`src/rtl/dioptase_pkg.sv`:
```
// rtl/dioptase_pkg.sv - shared owner-state enum and memory read latency for the dioptase memory port
package dioptase_pkg;

    typedef enum logic [1:0] {
        IDLE  = 2'd0,
        OWN_A = 2'd1,
        OWN_B = 2'd2
    } owner_t;

    localparam int RD_LATENCY = 1;

endpackage

```
`src/rtl/memarb_sel.sv`:
```
// rtl/memarb_sel.sv - grant selection, owner FSM and B starvation counter (optional stats: MEMARB_STATS_EN)
module memarb_sel
    import dioptase_pkg::*;
#(
    parameter int MAX_WAIT = 4
) (
    input  logic        clk,
    input  logic        reset,
    input  logic        a_req,
    input  logic        b_req,
    input  logic        b_lock,
    output logic        a_gnt,
    output logic        b_gnt
`ifdef MEMARB_STATS_EN
    ,
    output logic [31:0] a_grants,
    output logic [31:0] b_grants,
    output logic [15:0] max_wait
`endif
);

    localparam logic [7:0] WAIT_LIM = 8'(MAX_WAIT);

    owner_t     state;
    logic [7:0] wait_cnt;
    logic       b_pri;

    // Grants are gated by reset so every output reads 0 while reset is held low.
    always_comb begin
        b_pri = (wait_cnt == WAIT_LIM) || ((state == OWN_B) && b_lock && b_req);
        a_gnt = reset && a_req && !(b_pri && b_req);
        b_gnt = reset && b_req && (b_pri || !a_req);
    end

    always_ff @(posedge clk or negedge reset) begin
        if (!reset) begin
            state    <= IDLE;
            wait_cnt <= 8'd0;
        end else begin
            if (a_gnt)
                state <= OWN_A;
            else if (b_gnt)
                state <= OWN_B;
            else
                state <= IDLE;

            if (!b_req || b_gnt)
                wait_cnt <= 8'd0;
            else if (wait_cnt != WAIT_LIM)
                wait_cnt <= wait_cnt + 8'd1;
        end
    end

`ifdef MEMARB_STATS_EN
    always_ff @(posedge clk or negedge reset) begin
        if (!reset) begin
            a_grants <= 32'd0;
            b_grants <= 32'd0;
            max_wait <= 16'd0;
        end else begin
            a_grants <= a_grants + {31'd0, a_gnt};
            b_grants <= b_grants + {31'd0, b_gnt};
            if ({8'd0, wait_cnt} > max_wait)
                max_wait <= {8'd0, wait_cnt};
        end
    end
`endif

endmodule

```
`src/rtl/mem_port_arb.sv`:
```
// rtl/mem_port_arb.sv - two-requester shared memory port arbiter with read return (optional stats: MEMARB_STATS_EN)
module mem_port_arb
    import dioptase_pkg::*;
#(
    parameter int MAX_WAIT = 4
) (
    input  logic        clk,
    input  logic        reset,
    input  logic        a_req,
    input  logic        b_req,
    input  logic [3:0]  a_wen,
    input  logic [3:0]  b_wen,
    input  logic [31:0] a_addr,
    input  logic [31:0] b_addr,
    input  logic [31:0] a_wdata,
    input  logic [31:0] b_wdata,
    input  logic        b_lock,
    output logic        a_gnt,
    output logic        b_gnt,
    output logic        a_rvalid,
    output logic        b_rvalid,
    output logic [31:0] a_rdata,
    output logic [31:0] b_rdata,
    output logic [31:0] mem_raddr,
    input  logic [31:0] mem_rdata,
    output logic [3:0]  mem_wen,
    output logic [31:0] mem_waddr,
    output logic [31:0] mem_wdata
`ifdef MEMARB_STATS_EN
    ,
    output logic [31:0] a_grants,
    output logic [31:0] b_grants,
    output logic [15:0] max_wait
`endif
);

    owner_t rd_issue;
    owner_t rd_pipe [RD_LATENCY];

    memarb_sel #(
        .MAX_WAIT (MAX_WAIT)
    ) u_sel (
        .clk      (clk),
        .reset    (reset),
        .a_req    (a_req),
        .b_req    (b_req),
        .b_lock   (b_lock),
        .a_gnt    (a_gnt),
        .b_gnt    (b_gnt)
`ifdef MEMARB_STATS_EN
        ,
        .a_grants (a_grants),
        .b_grants (b_grants),
        .max_wait (max_wait)
`endif
    );

    always_comb begin
        mem_raddr = 32'd0;
        mem_waddr = 32'd0;
        mem_wen   = 4'd0;
        mem_wdata = 32'd0;
        rd_issue  = IDLE;
        if (a_gnt) begin
            mem_raddr = a_addr;
            mem_waddr = a_addr;
            mem_wen   = a_wen;
            mem_wdata = a_wdata;
            rd_issue  = (a_wen == 4'd0) ? OWN_A : IDLE;
        end else if (b_gnt) begin
            mem_raddr = b_addr;
            mem_waddr = b_addr;
            mem_wen   = b_wen;
            mem_wdata = b_wdata;
            rd_issue  = (b_wen == 4'd0) ? OWN_B : IDLE;
        end
    end

    // Tracks which requester owns the read data arriving after the memory latency.
    always_ff @(posedge clk or negedge reset) begin
        if (!reset) begin
            for (int i = 0; i < RD_LATENCY; i++)
                rd_pipe[i] <= IDLE;
        end else begin
            rd_pipe[0] <= rd_issue;
            for (int i = 1; i < RD_LATENCY; i++)
                rd_pipe[i] <= rd_pipe[i-1];
        end
    end

    always_comb begin
        a_rvalid = (rd_pipe[RD_LATENCY-1] == OWN_A);
        b_rvalid = (rd_pipe[RD_LATENCY-1] == OWN_B);
        a_rdata  = a_rvalid ? mem_rdata : 32'd0;
        b_rdata  = b_rvalid ? mem_rdata : 32'd0;
    end

endmodule

```
`config.mk`:
```
export PLATFORM = asap7
export DESIGN_NAME = mem_port_arb
export DESIGN_NICKNAME = d
export VERILOG_FILES = /design/src/rtl/dioptase_pkg.sv /design/src/rtl/memarb_sel.sv /design/src/rtl/mem_port_arb.sv
export SDC_FILE = /design/constraint.sdc
export NUM_CORES = 1
export LEC_CHECK = 0
export BUFFER_PORTS_ARGS = -buffer_cell BUFx2_ASAP7_75t_R
export CAP_MARGIN = 40
export CELL_PAD_IN_SITES_DETAIL_PLACEMENT = 0
export CELL_PAD_IN_SITES_GLOBAL_PLACEMENT = 1
export CORE_ASPECT_RATIO = 2
export CORE_UTILIZATION = 22
export CORNER = WC
export DETAILED_ROUTE_END_ITERATION = 10
export HOLD_SLACK_MARGIN = 5.0
export PLACE_DENSITY_LB_ADDON = 0.1
export SLEW_MARGIN = 10
export SYNTH_ARGS = -nofsm -noshare
export SYNTH_HDL_FRONTEND = slang
export SYNTH_SLANG_ARGS = --single-unit
```
`constraint.sdc`:
```
# times in ps, capacitances in fF
create_clock -name clk -period 510 [get_ports clk]
set_input_delay 51 -clock clk [delete_from_list [all_inputs] [get_ports clk]]
set_output_delay 51 -clock clk [all_outputs]
set_load 3 [all_outputs]
```
**Yosys cells after proc, flatten, opt, wreduce, memory -nomap -nowiden**

Index checks and enable logic that the tools add are counted.

- Bits in registers: 12

- Add/sub/neg operators: 1
- Equality and inequality tests: 5
- Muxes and demuxes: 16
- Reductions and logical operators: 16

Operators with widths:

| operator | number |
|---|---|
| $mux 32 | 6 |
| $mux 8 | 2 |
| $mux 2 | 5 |
| $add 8x1->8 const B | 1 |
| $eq 8x3->1 const B | 1 |
| $logic_not 4->1 | 2 |
| $mux 4 | 2 |
| $ne 8x3->1 const B | 1 |
| $logic_and 1x1->1 | 7 |
| $eq 2x2->1 const B | 2 |
| $logic_not 1->1 | 3 |
| $logic_or 1x1->1 | 3 |
| $eq 2x1->1 const B | 1 |
| $reduce_bool 2->1 | 1 |
| $mux 1 | 1 |

**Longest topological paths before layout**

Gate-level depths: netlist of the first run.

- Depth in word-level cells: 8
- Depth in mapped cells: 8

**By module**

A second synthesis of the first run with hierarchy kept.

- Cell total of the unflattened synthesis: 395
- Area, all modules: 38.447 µm²

By module, submodules not included:

| module | instances | cells each | area an instance (µm²) | seq. area each (µm²) |
|---|---|---|---|---|
| mem_port_arb | 1 | 347 | 30.589 | 0.758 |
| memarb_sel | 1 | 48 | 7.859 | 3.791 |

**Worst setup path after synthesis of the first run**

OpenSTA, ideal clock, no wires.

- Path kind: register to output
- Start: register u_sel.wait_cnt[0]
- End: output mem_waddr[0]
- Data arrival time: 439.3 ps
- Slack: 19.7 ps
- Stages on the path, launching flop included: 8
- Buffers on the path: 3
- Path through: DFFASRHQNx1 -> NAND2x1 -> OR5x1 -> AO31x2 -> BUFx2 -> AO32x1 -> BUFx2 -> BUFx2

- Cells in the longest elaborated chain, start to end: 6

Ends and longest elaborated chain:

| element | line | RTL |
|---|---|---|
| start, declared | memarb_sel.sv:25 | `logic [7:0] wait_cnt;` |
| start signal, assigned | memarb_sel.sv:50 | `wait_cnt <= wait_cnt + 8'd1;` |
| $eq 8x3->1 (*) | memarb_sel.sv:30 | `b_pri = (wait_cnt == WAIT_LIM) \|\| ((state == OWN_B) && b_lock && b_req);` |
| $logic_or 1x1->1 (*) | memarb_sel.sv:30 |  |
| $logic_or 1x1->1 / $logic_and 1x1->1 (equally long branches) | memarb_sel.sv:32, memarb_sel.sv:31 |  |
| $logic_and 1x1->1 / $logic_not 1->1 (equally long branches) | memarb_sel.sv:32, memarb_sel.sv:31 |  |
| $mux 32 / $logic_and 1x1->1 (equally long branches) | -- |  |
| $mux 32 (*) | -- |  |
| end, declared | mem_port_arb.sv:27 | `output logic [31:0] mem_waddr,` |

Every way passes the cells marked *; elsewhere a longest branch is shown, timed or not.

**Worst setup path in the final report of the first run**

- Start: register u_sel.wait_cnt[0]
- End: output mem_raddr[27]

- Cells in the longest elaborated chain, start to end: 6

Ends and longest elaborated chain:

| element | line | RTL |
|---|---|---|
| $eq 8x3->1 (*) | memarb_sel.sv:30 |  |
| $logic_or 1x1->1 (*) | memarb_sel.sv:30 |  |
| $logic_or 1x1->1 / $logic_and 1x1->1 (equally long branches) | memarb_sel.sv:32, memarb_sel.sv:31 |  |
| $logic_and 1x1->1 / $logic_not 1->1 (equally long branches) | memarb_sel.sv:32, memarb_sel.sv:31 |  |
| $mux 32 / $logic_and 1x1->1 (equally long branches) | mem_port_arb.sv:70, memarb_sel.sv:31 |  |
| $mux 32 (*) | mem_port_arb.sv:64 | `if (a_gnt) begin` |
| end, declared | mem_port_arb.sv:24 | `output logic [31:0] mem_raddr,` |

Marked as above.

==> impl_results.md, run 1 <==
- Iter 0 DRT Violations: 109
- Avg Cell Area, Syn: 0.100 sq um
- Maximum number of pins on one net before global-route repair: 71
- Drt drc: 0
- Hold_buf cts: 0
- Period utilization: 105%
- Setup crit end kind: primary output
- # nets final: 754
- Post-synthesis sequential area ratio: 13.6%
- Initial Utilization: 22.3%
- Vias in the first global route: 4151
- CP startpoint: u_sel.wait_cnt[0]$_DFFE_PN0P_
- Yosys top cell by area: BUFx2
- Worst-case clock buffer depth: 2
- Synth top area cells: BUFx2 (27%), AO32x1 (24%), AND3x1 (18%), DFFASRHQNx1 (14%), BUFx3 (3.7%)
- Fmax: 1870 MHz
- Top-area cell type share of the netlist area: 27.2%
- Crit-path max FO: 8
- Outcome: finished with violations
- Die ar.: 209 sq um
- Max-cap violations: 0
- Clk_skew: 2.70 ps
- Flop2flop setup slack: 94 ps
- Power Density: 1990 mW/mm^2
- Final Power: 115 uW
- Synth-to-layout area growth: 72.2%
- Fin cells: 707
- Setup CP Type: flip-flop to primary output
- First-pass GRT wire length: 2270 microns
- CTS tree: done
- H-Tree Depth: 1
- Yosys synthesis warning count: 1
- R2R Path End: u_sel.wait_cnt[7]$_DFFE_PN0P_
- Crit path arrival time: 484 ps
- Port Buffers: 340
- Hold crit path type: input port to asynchronous set/reset pin
- Cell count after synthesis: 334
- M3 WL: 709 microns
- Overall routed net length: 1660 microns
- CTS root buf: BUFx4
- # rows: 64
- Finished Core Util: 38.4%
- Post-synthesis cell type count: 19
- Worst-Skew Late Latency: 69 ps
- Detailed Place HPWL: 1310 microns
- IO Pins: 341
- Slew @ Worst Pin: 183 ps
- Die X: 10.7 microns
- RR Startpoint: u_sel.wait_cnt[0]$_DFFE_PN0P_
- Multi-input logic area: 18.2 sq um
- Remaining Overflow, GRT: 0
- Final Hold Viols: 0
- Leakage: 860 nW
- Most common cell after layout, fill and taps aside: BUFx2
- Gr usage total: 8.57%
- Via-per-instance ratio: 6.26
- R2R depth: 5
- CP Launch Type: flip-flop
- Crit-path most repeated cell: BUFx6f
- Final setup violation count: 101
- Final Max Slew Viols: 0
- Sinks on Clock Net: 12
- DR WL/cell: 2.35 microns
- Filler Cells Inserted: 850
- Failing checks: negative setup slack
- Minimum clock period: 535 ps
- Share of layout cells above drive strength 1: 68.7%
- Reg clk slew, reported paths: 24 ps
- VDD IR max: 0.550 mV
- CTS Buf Count: 3
- CORE AREA: 150 sq um
- DP Cell Count: 688
- TritonRoute pass-1 iters: 4
- Antenna Violating Nets Remaining: 0
- M2 wire length: 479 microns
- RSZ-0062 raised after global routing: true
- #FFs+latches synth: 12
- Final WS setup: -25.5 ps
- Slew Limit Headroom: 42.8%
- Fin Setup TNS: -1848 ps
- Synth Cell Area: 33.5 sq um
- Vias: 4428
- Routability congestion estimate: 0.577
- Register area: 4.55 sq um
- CP cell instances: NAND2x1, OR5x1, BUFx6f, NAND3x2, BUFx6f, BUFx6f, AO32x1, BUFx3
- Slowest CP cell: DFFASRHQNx1
- M4 wire length: 278 microns
- Most frequent cells in the layout: BUFx2 (260), BUFx3 (96), AND3x1 (69)
- Die height: 19.5 microns
- Inserted Diodes: 0
- Slowest cell delay on critical path: 93 ps
- Worst EP required: 459 ps
-- cells in the mapped netlist --
master       instances
INVx1                7
NAND3x2              1
AND3x1              69
BUFx4f               1
OA211x2              5
AND2x2               8
AO32x1              68
OA21x2               3
NAND2x1              5
OAI21x1              2
TIEHIx1              1
XOR2x2               4
OR3x1                3
AO31x2               1
OR5x1                1
BUFx2              125
OR4x1                4
BUFx3               14
DFFASRHQNx1         12
-- critical path: cells and delay by family, from the launching register on --
| family | cells | cell delay, ps |
|---|---|---|
| AOI/OAI and AO/OA | 1 | 46 |
| buffers and inverters | 4 | 142 |
| DFF | 1 | 93 |
| and+or+nand+nor | 3 | 133 |
-- layout make-up --
type | instances | area share, %
clock buffer | 3 | 0.530
tap | 128 | 6.46
tie | 12 | 0.909
sequential | 12 | 7.88
multi-input combinational | 174 | 31.6
timing repair buffer | 371 | 52.1
inverter | 7 | 0.581
-- where the power goes --
part	leakage (nW)	switching, mW	total, mW	internal (mW)
clock network	4.95	0.00674	0.0150	0.00826
logic	832	0.0405	0.0857	0.0444
registers	22.8	0.000321	0.0140	0.0137
total	860	0.0476	0.115	0.0663
-- worst max path at each step --
| stage | end | slack [ps] |
|---|---|---|
| finish | mem_raddr[27] | -25 |
| global route | mem_raddr[29] | -42 |
| CTS | mem_waddr[17] | -33 |
| detailed placement | mem_waddr[17] | 34 |
| global placement | mem_waddr[17] | 36 |
| floorplan | mem_waddr[0] | 20 |
-- logic make-up (layout without fill, tap and decap cells) --
| family | count (synthesis) | count (layout) | share of synthesized area, % |
|---|---|---|---|
| flip-flops | 12 | 12 | 13.6 |
| other | 1 | 12 | 0.130 |
| AO/OA/AOI/OAI | 79 | 79 | 27.7 |
| XOR/XNOR | 4 | 4 | 1.91 |
| AND/OR/NAND/NOR | 91 | 91 | 24.6 |
| buffers and inverters | 147 | 381 | 32.1 |
-- stage by stage --
step                      hold slack (ps)  cell area, sq um  setup WS, ps
after floorplan                      22.8              34.0          19.7
after global placement               96.1              53.5          36.3
after detailed placement             96.2              53.5          33.6
after CTS                            15.7              55.0         -33.4
after global routing                 18.2              57.8         -41.6
final                                15.9              57.8         -25.5
-- sequential cells by signal, summed over array words and instances (netlist names) --
signal / flops
u_sel.wait_cnt: 8
rd_pipe: 2
u_sel.state: 2
-- per-layer routing --
layer	up-vias	track usage, %	share of wire (%)
M3	462	15.4	43
M1	1636	-	-
M4	184	5.05	17
M5	0	6.44	12
M2	2146	15.7	29
M6	0	0	0
M7	-	0	0
-- what timing repair did --
action                                  4_1_cts  5_1_grt
cloned                                        1        5
endpoints found under the setup margin      101      101
resized for setup                            31       88
setup buffers                                 4        6
pin swaps                                     2        7
(Power assumes the default switching activity.)
==> run 2, diff against run 1 <==
--- a/config.mk
+++ b/config.mk
@@ -14,7 +14,7 @@
 export CORNER = WC
 export DETAILED_ROUTE_END_ITERATION = 10
 export HOLD_SLACK_MARGIN = 5.0
-export PLACE_DENSITY_LB_ADDON = 0.1
+export PLACE_DENSITY = 0.93
 export SLEW_MARGIN = 10
 export SYNTH_ARGS = -nofsm -noshare
 export SYNTH_HDL_FRONTEND = slang
==> constraint.sdc (replaced) <==
# times in ps, capacitances in fF
create_clock -name clk -period 515 [get_ports clk]
set_input_delay 51.5 -clock clk [delete_from_list [all_inputs] [get_ports clk]]
set_output_delay 51.5 -clock clk [all_outputs]
set_load 3 [all_outputs]
==> impl_results.md, run 2 (synthesis results as in run 1) <==
- Final setup violation count: 65
- Worst-Skew Late Latency: 67 ps
- Setup crit end kind: primary output
- Die X: 10.7 microns
- Gr usage total: 8.45%
- CTS tree: done
- Antenna Violating Nets Remaining: 0
- Reg with most FFs: u_sel.wait_cnt
- Share of layout cells above drive strength 1: 68.2%
- Crit-path max FO: 24
- # rows: 64
- Placed cell areas: 53.8 sq um
- Period utilization: 103%
- Drt drc: 0
- Fin Setup TNS: -460 ps
- Worst EP required: 464 ps
- Top Registers: u_sel.wait_cnt (8), rd_pipe (2), u_sel.state (2)
- CTS root buf: BUFx4
- Maximum number of pins on one net before global-route repair: 48
- Overall routed net length: 1580 microns
- Filler Cells Inserted: 788
- Initial Utilization: 22.3%
- Die height: 19.5 microns
- Remaining Overflow, GRT: 0
- DR WL/cell: 2.26 microns
- Inserted Diodes: 0
- Failing checks: negative setup slack
- CTS Buf Count: 3
- Final Hold Viols: 0
- Reg clk slew, reported paths: 22 ps
- Slew @ Worst Pin: 182 ps
- Design area: 56.0 sq um
- Setup CP Type: flip-flop to primary output
- Synth-to-layout area growth: 66.9%
- Die ar.: 209 sq um
- # nets final: 744
- CORE AREA: 150 sq um
- CP Launch Type: flip-flop
- Max FFs per register: 8
- Max-cap violations: 0
- Via-per-instance ratio: 6.28
- Worst-case clock buffer depth: 2
- Vias in the first global route: 4243
- IO Pins: 341
- Iter 0 DRT Violations: 131
- Crit path arrival time: 478 ps
- Routability congestion estimate: 0.609
- Power Density: 1950 mW/mm^2
- RSZ-0062 raised after global routing: true
- Hold crit path type: input port to asynchronous set/reset pin
- First-pass GRT wire length: 2260 microns
- Final Max Slew Viols: 0
- Final WS setup: -14.5 ps
- Clk_skew: 2.53 ps
- H-Tree Depth: 1
- VDD IR max: 0.506 mV
- Leakage: 817 nW
- Detailed Place HPWL: 1330 microns
- Port Buffers: 340
- Minimum clock period: 529 ps
- Fmax: 1890 MHz
- Sinks on Clock Net: 12
- Outcome: finished with violations
- Slew Limit Headroom: 43.1%
- Most frequent cells in the layout: BUFx2 (269), BUFx3 (84), AND3x1 (69)
- Most common cell after layout, fill and taps aside: BUFx2
- TritonRoute pass-1 iters: 4
- Vias: 4379
## run 2: cell types whose count changed in the layout (fill, tap and decap cells not counted)
cell / previous run / this run
AND2x2: 7 / 8
AND2x4: 1 / 0
BUFx12f: 5 / 2
BUFx2: 260 / 269
BUFx3: 96 / 84
BUFx5: 1 / 0
BUFx6f: 8 / 5
## run 2: layout make-up
| class | count | area [sq um] | share of cell area, % |
|---|---|---|---|
| clock buffers | 3 | 0.306 | 0.547 |
| flip-flops and latches | 12 | 4.55 | 8.13 |
| multi-input cells | 174 | 18.2 | 32.5 |
| well taps | 128 | 3.73 | 6.67 |
| inverters | 7 | 0.335 | 0.599 |
| tie cells | 12 | 0.525 | 0.938 |
| repair buffers | 361 | 28.3 | 50.6 |
## run 2: path summary, 6_finish.rpt
| check | cells after the start | to | slack, ps | from |
|---|---|---|---|---|
| min in group clk | 4 | rd_pipe[1]$_DFF_PN0_ | 34 | b_wen[2] |
| min | 2 | u_sel.wait_cnt[1]$_DFFE_PN0P_ | 19 | reset |
| max in group asynchronous | 2 | rd_pipe[1]$_DFF_PN0_ | 469 | reset |
| min reg2reg | 3 | rd_pipe[1]$_DFF_PN0_ | 154 | u_sel.state[1]$_DFF_PN0_ |
| max | 6 | mem_waddr[6] | -14 | u_sel.wait_cnt[3]$_DFFE_PN0P_ |
| max reg2reg | 5 | u_sel.wait_cnt[7]$_DFFE_PN0P_ | 100 | u_sel.wait_cnt[0]$_DFFE_PN0P_ |
## run 2: worst max-delay path, stage by stage (launching register included)
cell and delay, ps:
DFFASRHQNx1 92, NAND2x1 18, OR5x1 101, AO31x2 51
BUFx6f 42, AO32x1 60, BUFx3 38
## run 2: power by group
group / internal [mW] / switching [mW] / total, mW
Combinational: 0.0407 / 0.0396 / 0.0811
Sequential: 0.0136 / 0.000328 / 0.0139
Clock: 0.00817 / 0.00586 / 0.0140
Total: 0.0625 / 0.0458 / 0.109
## run 2: layer usage
metal	part of all wire (%)	wire, microns	vias up	track usage (%)
M7	0	0	-	0
M6	0	0	0	0
M3	45	703	467	16.8
M1	-	-	1616	-
M4	18	285	142	5.62
M5	9.0	142	0	4.44
M2	28	446	2154	14.7
## run 2: metrics by stage
stage	worst slack, ps	cells	hold WS [ps]	total power, mW	util, %
after global routing	-28.4	697	19.4	0.113	37.2
after floorplan	24.2	345	23.3	0.0654	-
after detailed placement	33.3	690	96.9	0.0892	35.8
after global placement	41.4	690	96.5	0.0889	35.8
final	-14.5	697	18.7	0.109	37.2
after CTS	-12.0	696	19.0	0.108	36.9
## run 2: timing repair
item,4_1_cts,5_1_grt
endpoints found under the setup margin,100,101
resized for setup,66,25
setup buffers,3,0
hold buffers,0,0
cloned,0,1
pin swaps,18,4
==> run 3, diff against run 2 <==
--- a/config.mk
+++ b/config.mk
@@ -14,7 +14,7 @@
 export CORNER = WC
 export DETAILED_ROUTE_END_ITERATION = 10
 export HOLD_SLACK_MARGIN = 5.0
-export PLACE_DENSITY = 0.93
+export PLACE_DENSITY_LB_ADDON = 0.1
 export SLEW_MARGIN = 10
 export SYNTH_ARGS = -nofsm -noshare
 export SYNTH_HDL_FRONTEND = slang
==> impl_results.md, run 3 (synthesis results as in run 1) <==
- Crit path depth: 6
- H-Tree Depth: 1
- Final WS setup: -20.6 ps
- VDD IR max: 0.455 mV
- Worst-Skew Late Latency: 68 ps
- Final Max Slew Viols: 0
- # rows: 64
- CTS tree: done
- M2 wire length: 435 microns
- Clk_skew: 2.75 ps
- M4 Resource Use GR: 6.18%
- Die height: 19.5 microns
- Reg with most FFs: u_sel.wait_cnt
- Final Hold Viols: 0
- Crit path arrival time: 484 ps
- Setup CP Type: flip-flop to primary output
- Port Buffers: 340
- Vias in the first global route: 4142
- Period utilization: 104%
- First-pass GRT wire length: 2240 microns
- TritonRoute pass-1 iters: 4
- GR Util M2: 15.0%
- Crit-path max FO: 42
- Slowest CP cell: OR5x1
- Maximum number of pins on one net before global-route repair: 71
- Inserted Diodes: 0
- Sinks on Clock Net: 12
- Outcome: finished with violations
- Buffer and inverter count on the worst path: 2
- Sequential fraction of design power: 12.8%
- M3 WL: 659 microns
- Crit path capture: mem_raddr[22]
- Most common cell after layout, fill and taps aside: BUFx2
- RSZ-0062 raised after global routing: true
- P_sw: 45.3 uW
- Slew Limit Headroom: 42.0%
- DR WL/cell: 2.26 microns
- Switching part of the total: 41.5%
- Antenna Violating Nets Remaining: 0
- Via-per-instance ratio: 6.28
- # nets final: 739
- Top Registers: u_sel.wait_cnt (8), rd_pipe (2), u_sel.state (2)
- R2R Path End: u_sel.wait_cnt[7]$_DFFE_PN0P_
- CTS root buf: BUFx4
- Detailed Place HPWL: 1290 microns
- IO Pins: 341
- Leakage: 821 nW
- Routability congestion estimate: 0.575
- Failing checks: negative setup slack
- Clk pwr share: 13.3%
- Remaining Overflow, GRT: 0
- CTS Buf Count: 3
- Initial Utilization: 22.3%
- Gr busiest metal: M3
- Hold Slack: 22.0 ps
- Die ar.: 209 sq um
- Drt drc: 0
- Hold crit path type: input port to asynchronous set/reset pin
- CORE AREA: 150 sq um
- CP cell instances: NAND2x1, OR5x1, AO31x2, BUFx12f, AO32x1, BUFx3
- Max-cap violations: 0
- Minimum clock period: 536 ps
- GRT M3 Usage: 15.2%
- Fmax: 1870 MHz
- Overall routed net length: 1560 microns
- Most frequent cells in the layout: BUFx2 (251), BUFx3 (100), AND3x1 (69)
- Slowest cell delay on critical path: 101 ps
- Combinational power share: 74.0%
- Worst-case clock buffer depth: 2
- Power Density: 1950 mW/mm^2
- Top cell family by delay on the critical path: simple AND/OR/NAND/NOR gates
- Flop2flop setup slack: 97 ps
- CP startpoint: u_sel.wait_cnt[5]$_DFFE_PN0P_
- Reg clk slew, reported paths: 23 ps
- Internal: 63.0 uW
- CP Launch Type: flip-flop
- Synth-to-layout area growth: 66.5%
- Worst EP required: 464 ps
- Max FFs per register: 8
- Share of layout cells above drive strength 1: 67.9%
- Gr usage total: 8.42%
- Vias: 4343
- M4 wire length: 293 microns
- Slew @ Worst Pin: 185 ps
- RR Startpoint: u_sel.wait_cnt[0]$_DFFE_PN0P_
- Die X: 10.7 microns
- R2R depth: 5
- Fin Setup TNS: -725 ps
- Final setup violation count: 86
- Setup crit end kind: primary output
- Filler Cells Inserted: 836
- Iter 0 DRT Violations: 155
[run 3: metrics by stage]
stage               power [mW]  setup WS, ps  std cells  utilization [%]  instance area (sq um)
finish                   0.109         -20.6        692             37.2                   55.8
CTS                      0.109         -16.8        689             36.8                   55.3
floorplan               0.0654          24.2        345                -                   34.0
global placement        0.0879          38.2        685             35.4                   53.1
global route             0.113         -32.4        692             37.2                   55.8
detailed placement      0.0877          37.7        685             35.4                   53.1
[run 3: timing repair]
item                                    CTS  global route
pin swaps                                 3            12
hold buffers                              0             0
resized for setup                        94            19
setup buffers                             1             3
endpoints found under the setup margin  101           101
[run 3: how the worst min path moves through the flow]
stage | end | cells after the start
4_1_cts | u_sel.wait_cnt[0]$_DFFE_PN0P_ | 2
2_1_floorplan | rd_pipe[0]$_DFF_PN0_ | 0
3_3_place_gp | u_sel.state[1]$_DFF_PN0_ | 2
5_1_grt | u_sel.wait_cnt[5]$_DFFE_PN0P_ | 2
3_5_place_dp | u_sel.wait_cnt[7]$_DFFE_PN0P_ | 2
6_report | u_sel.wait_cnt[0]$_DFFE_PN0P_ | 2
[run 3: final cells by class]
cell class / count / area, sq um / share of cell area [%]
Inverter: 7 / 0.335 / 0.601
Timing Repair Buffer: 356 / 28.2 / 50.5
Clock buffer: 3 / 0.306 / 0.548
Tie cell: 12 / 0.525 / 0.940
Sequential cell: 12 / 4.55 / 8.15
Tap cell: 128 / 3.73 / 6.68
Multi-Input combinational cell: 174 / 18.2 / 32.6
[run 3: layer usage]
metal	share of wire, %	up-vias
M4	19	165
M5	11	0
M3	42	433
M2	28	2139
M1	-	1606
M7	0	-
M6	0	0
[run 3: power by group through the flow]
stage	clock network (mW)	registers, mW	logic [mW]
2_1_floorplan	0	0.0145	0.0509
3_3_place_gp	0	0.0142	0.0737
3_5_place_dp	0	0.0142	0.0734
4_1_cts	0.0147	0.0139	0.0799
5_1_grt	0.0154	0.0139	0.0839
6_report	0.0145	0.0139	0.0807
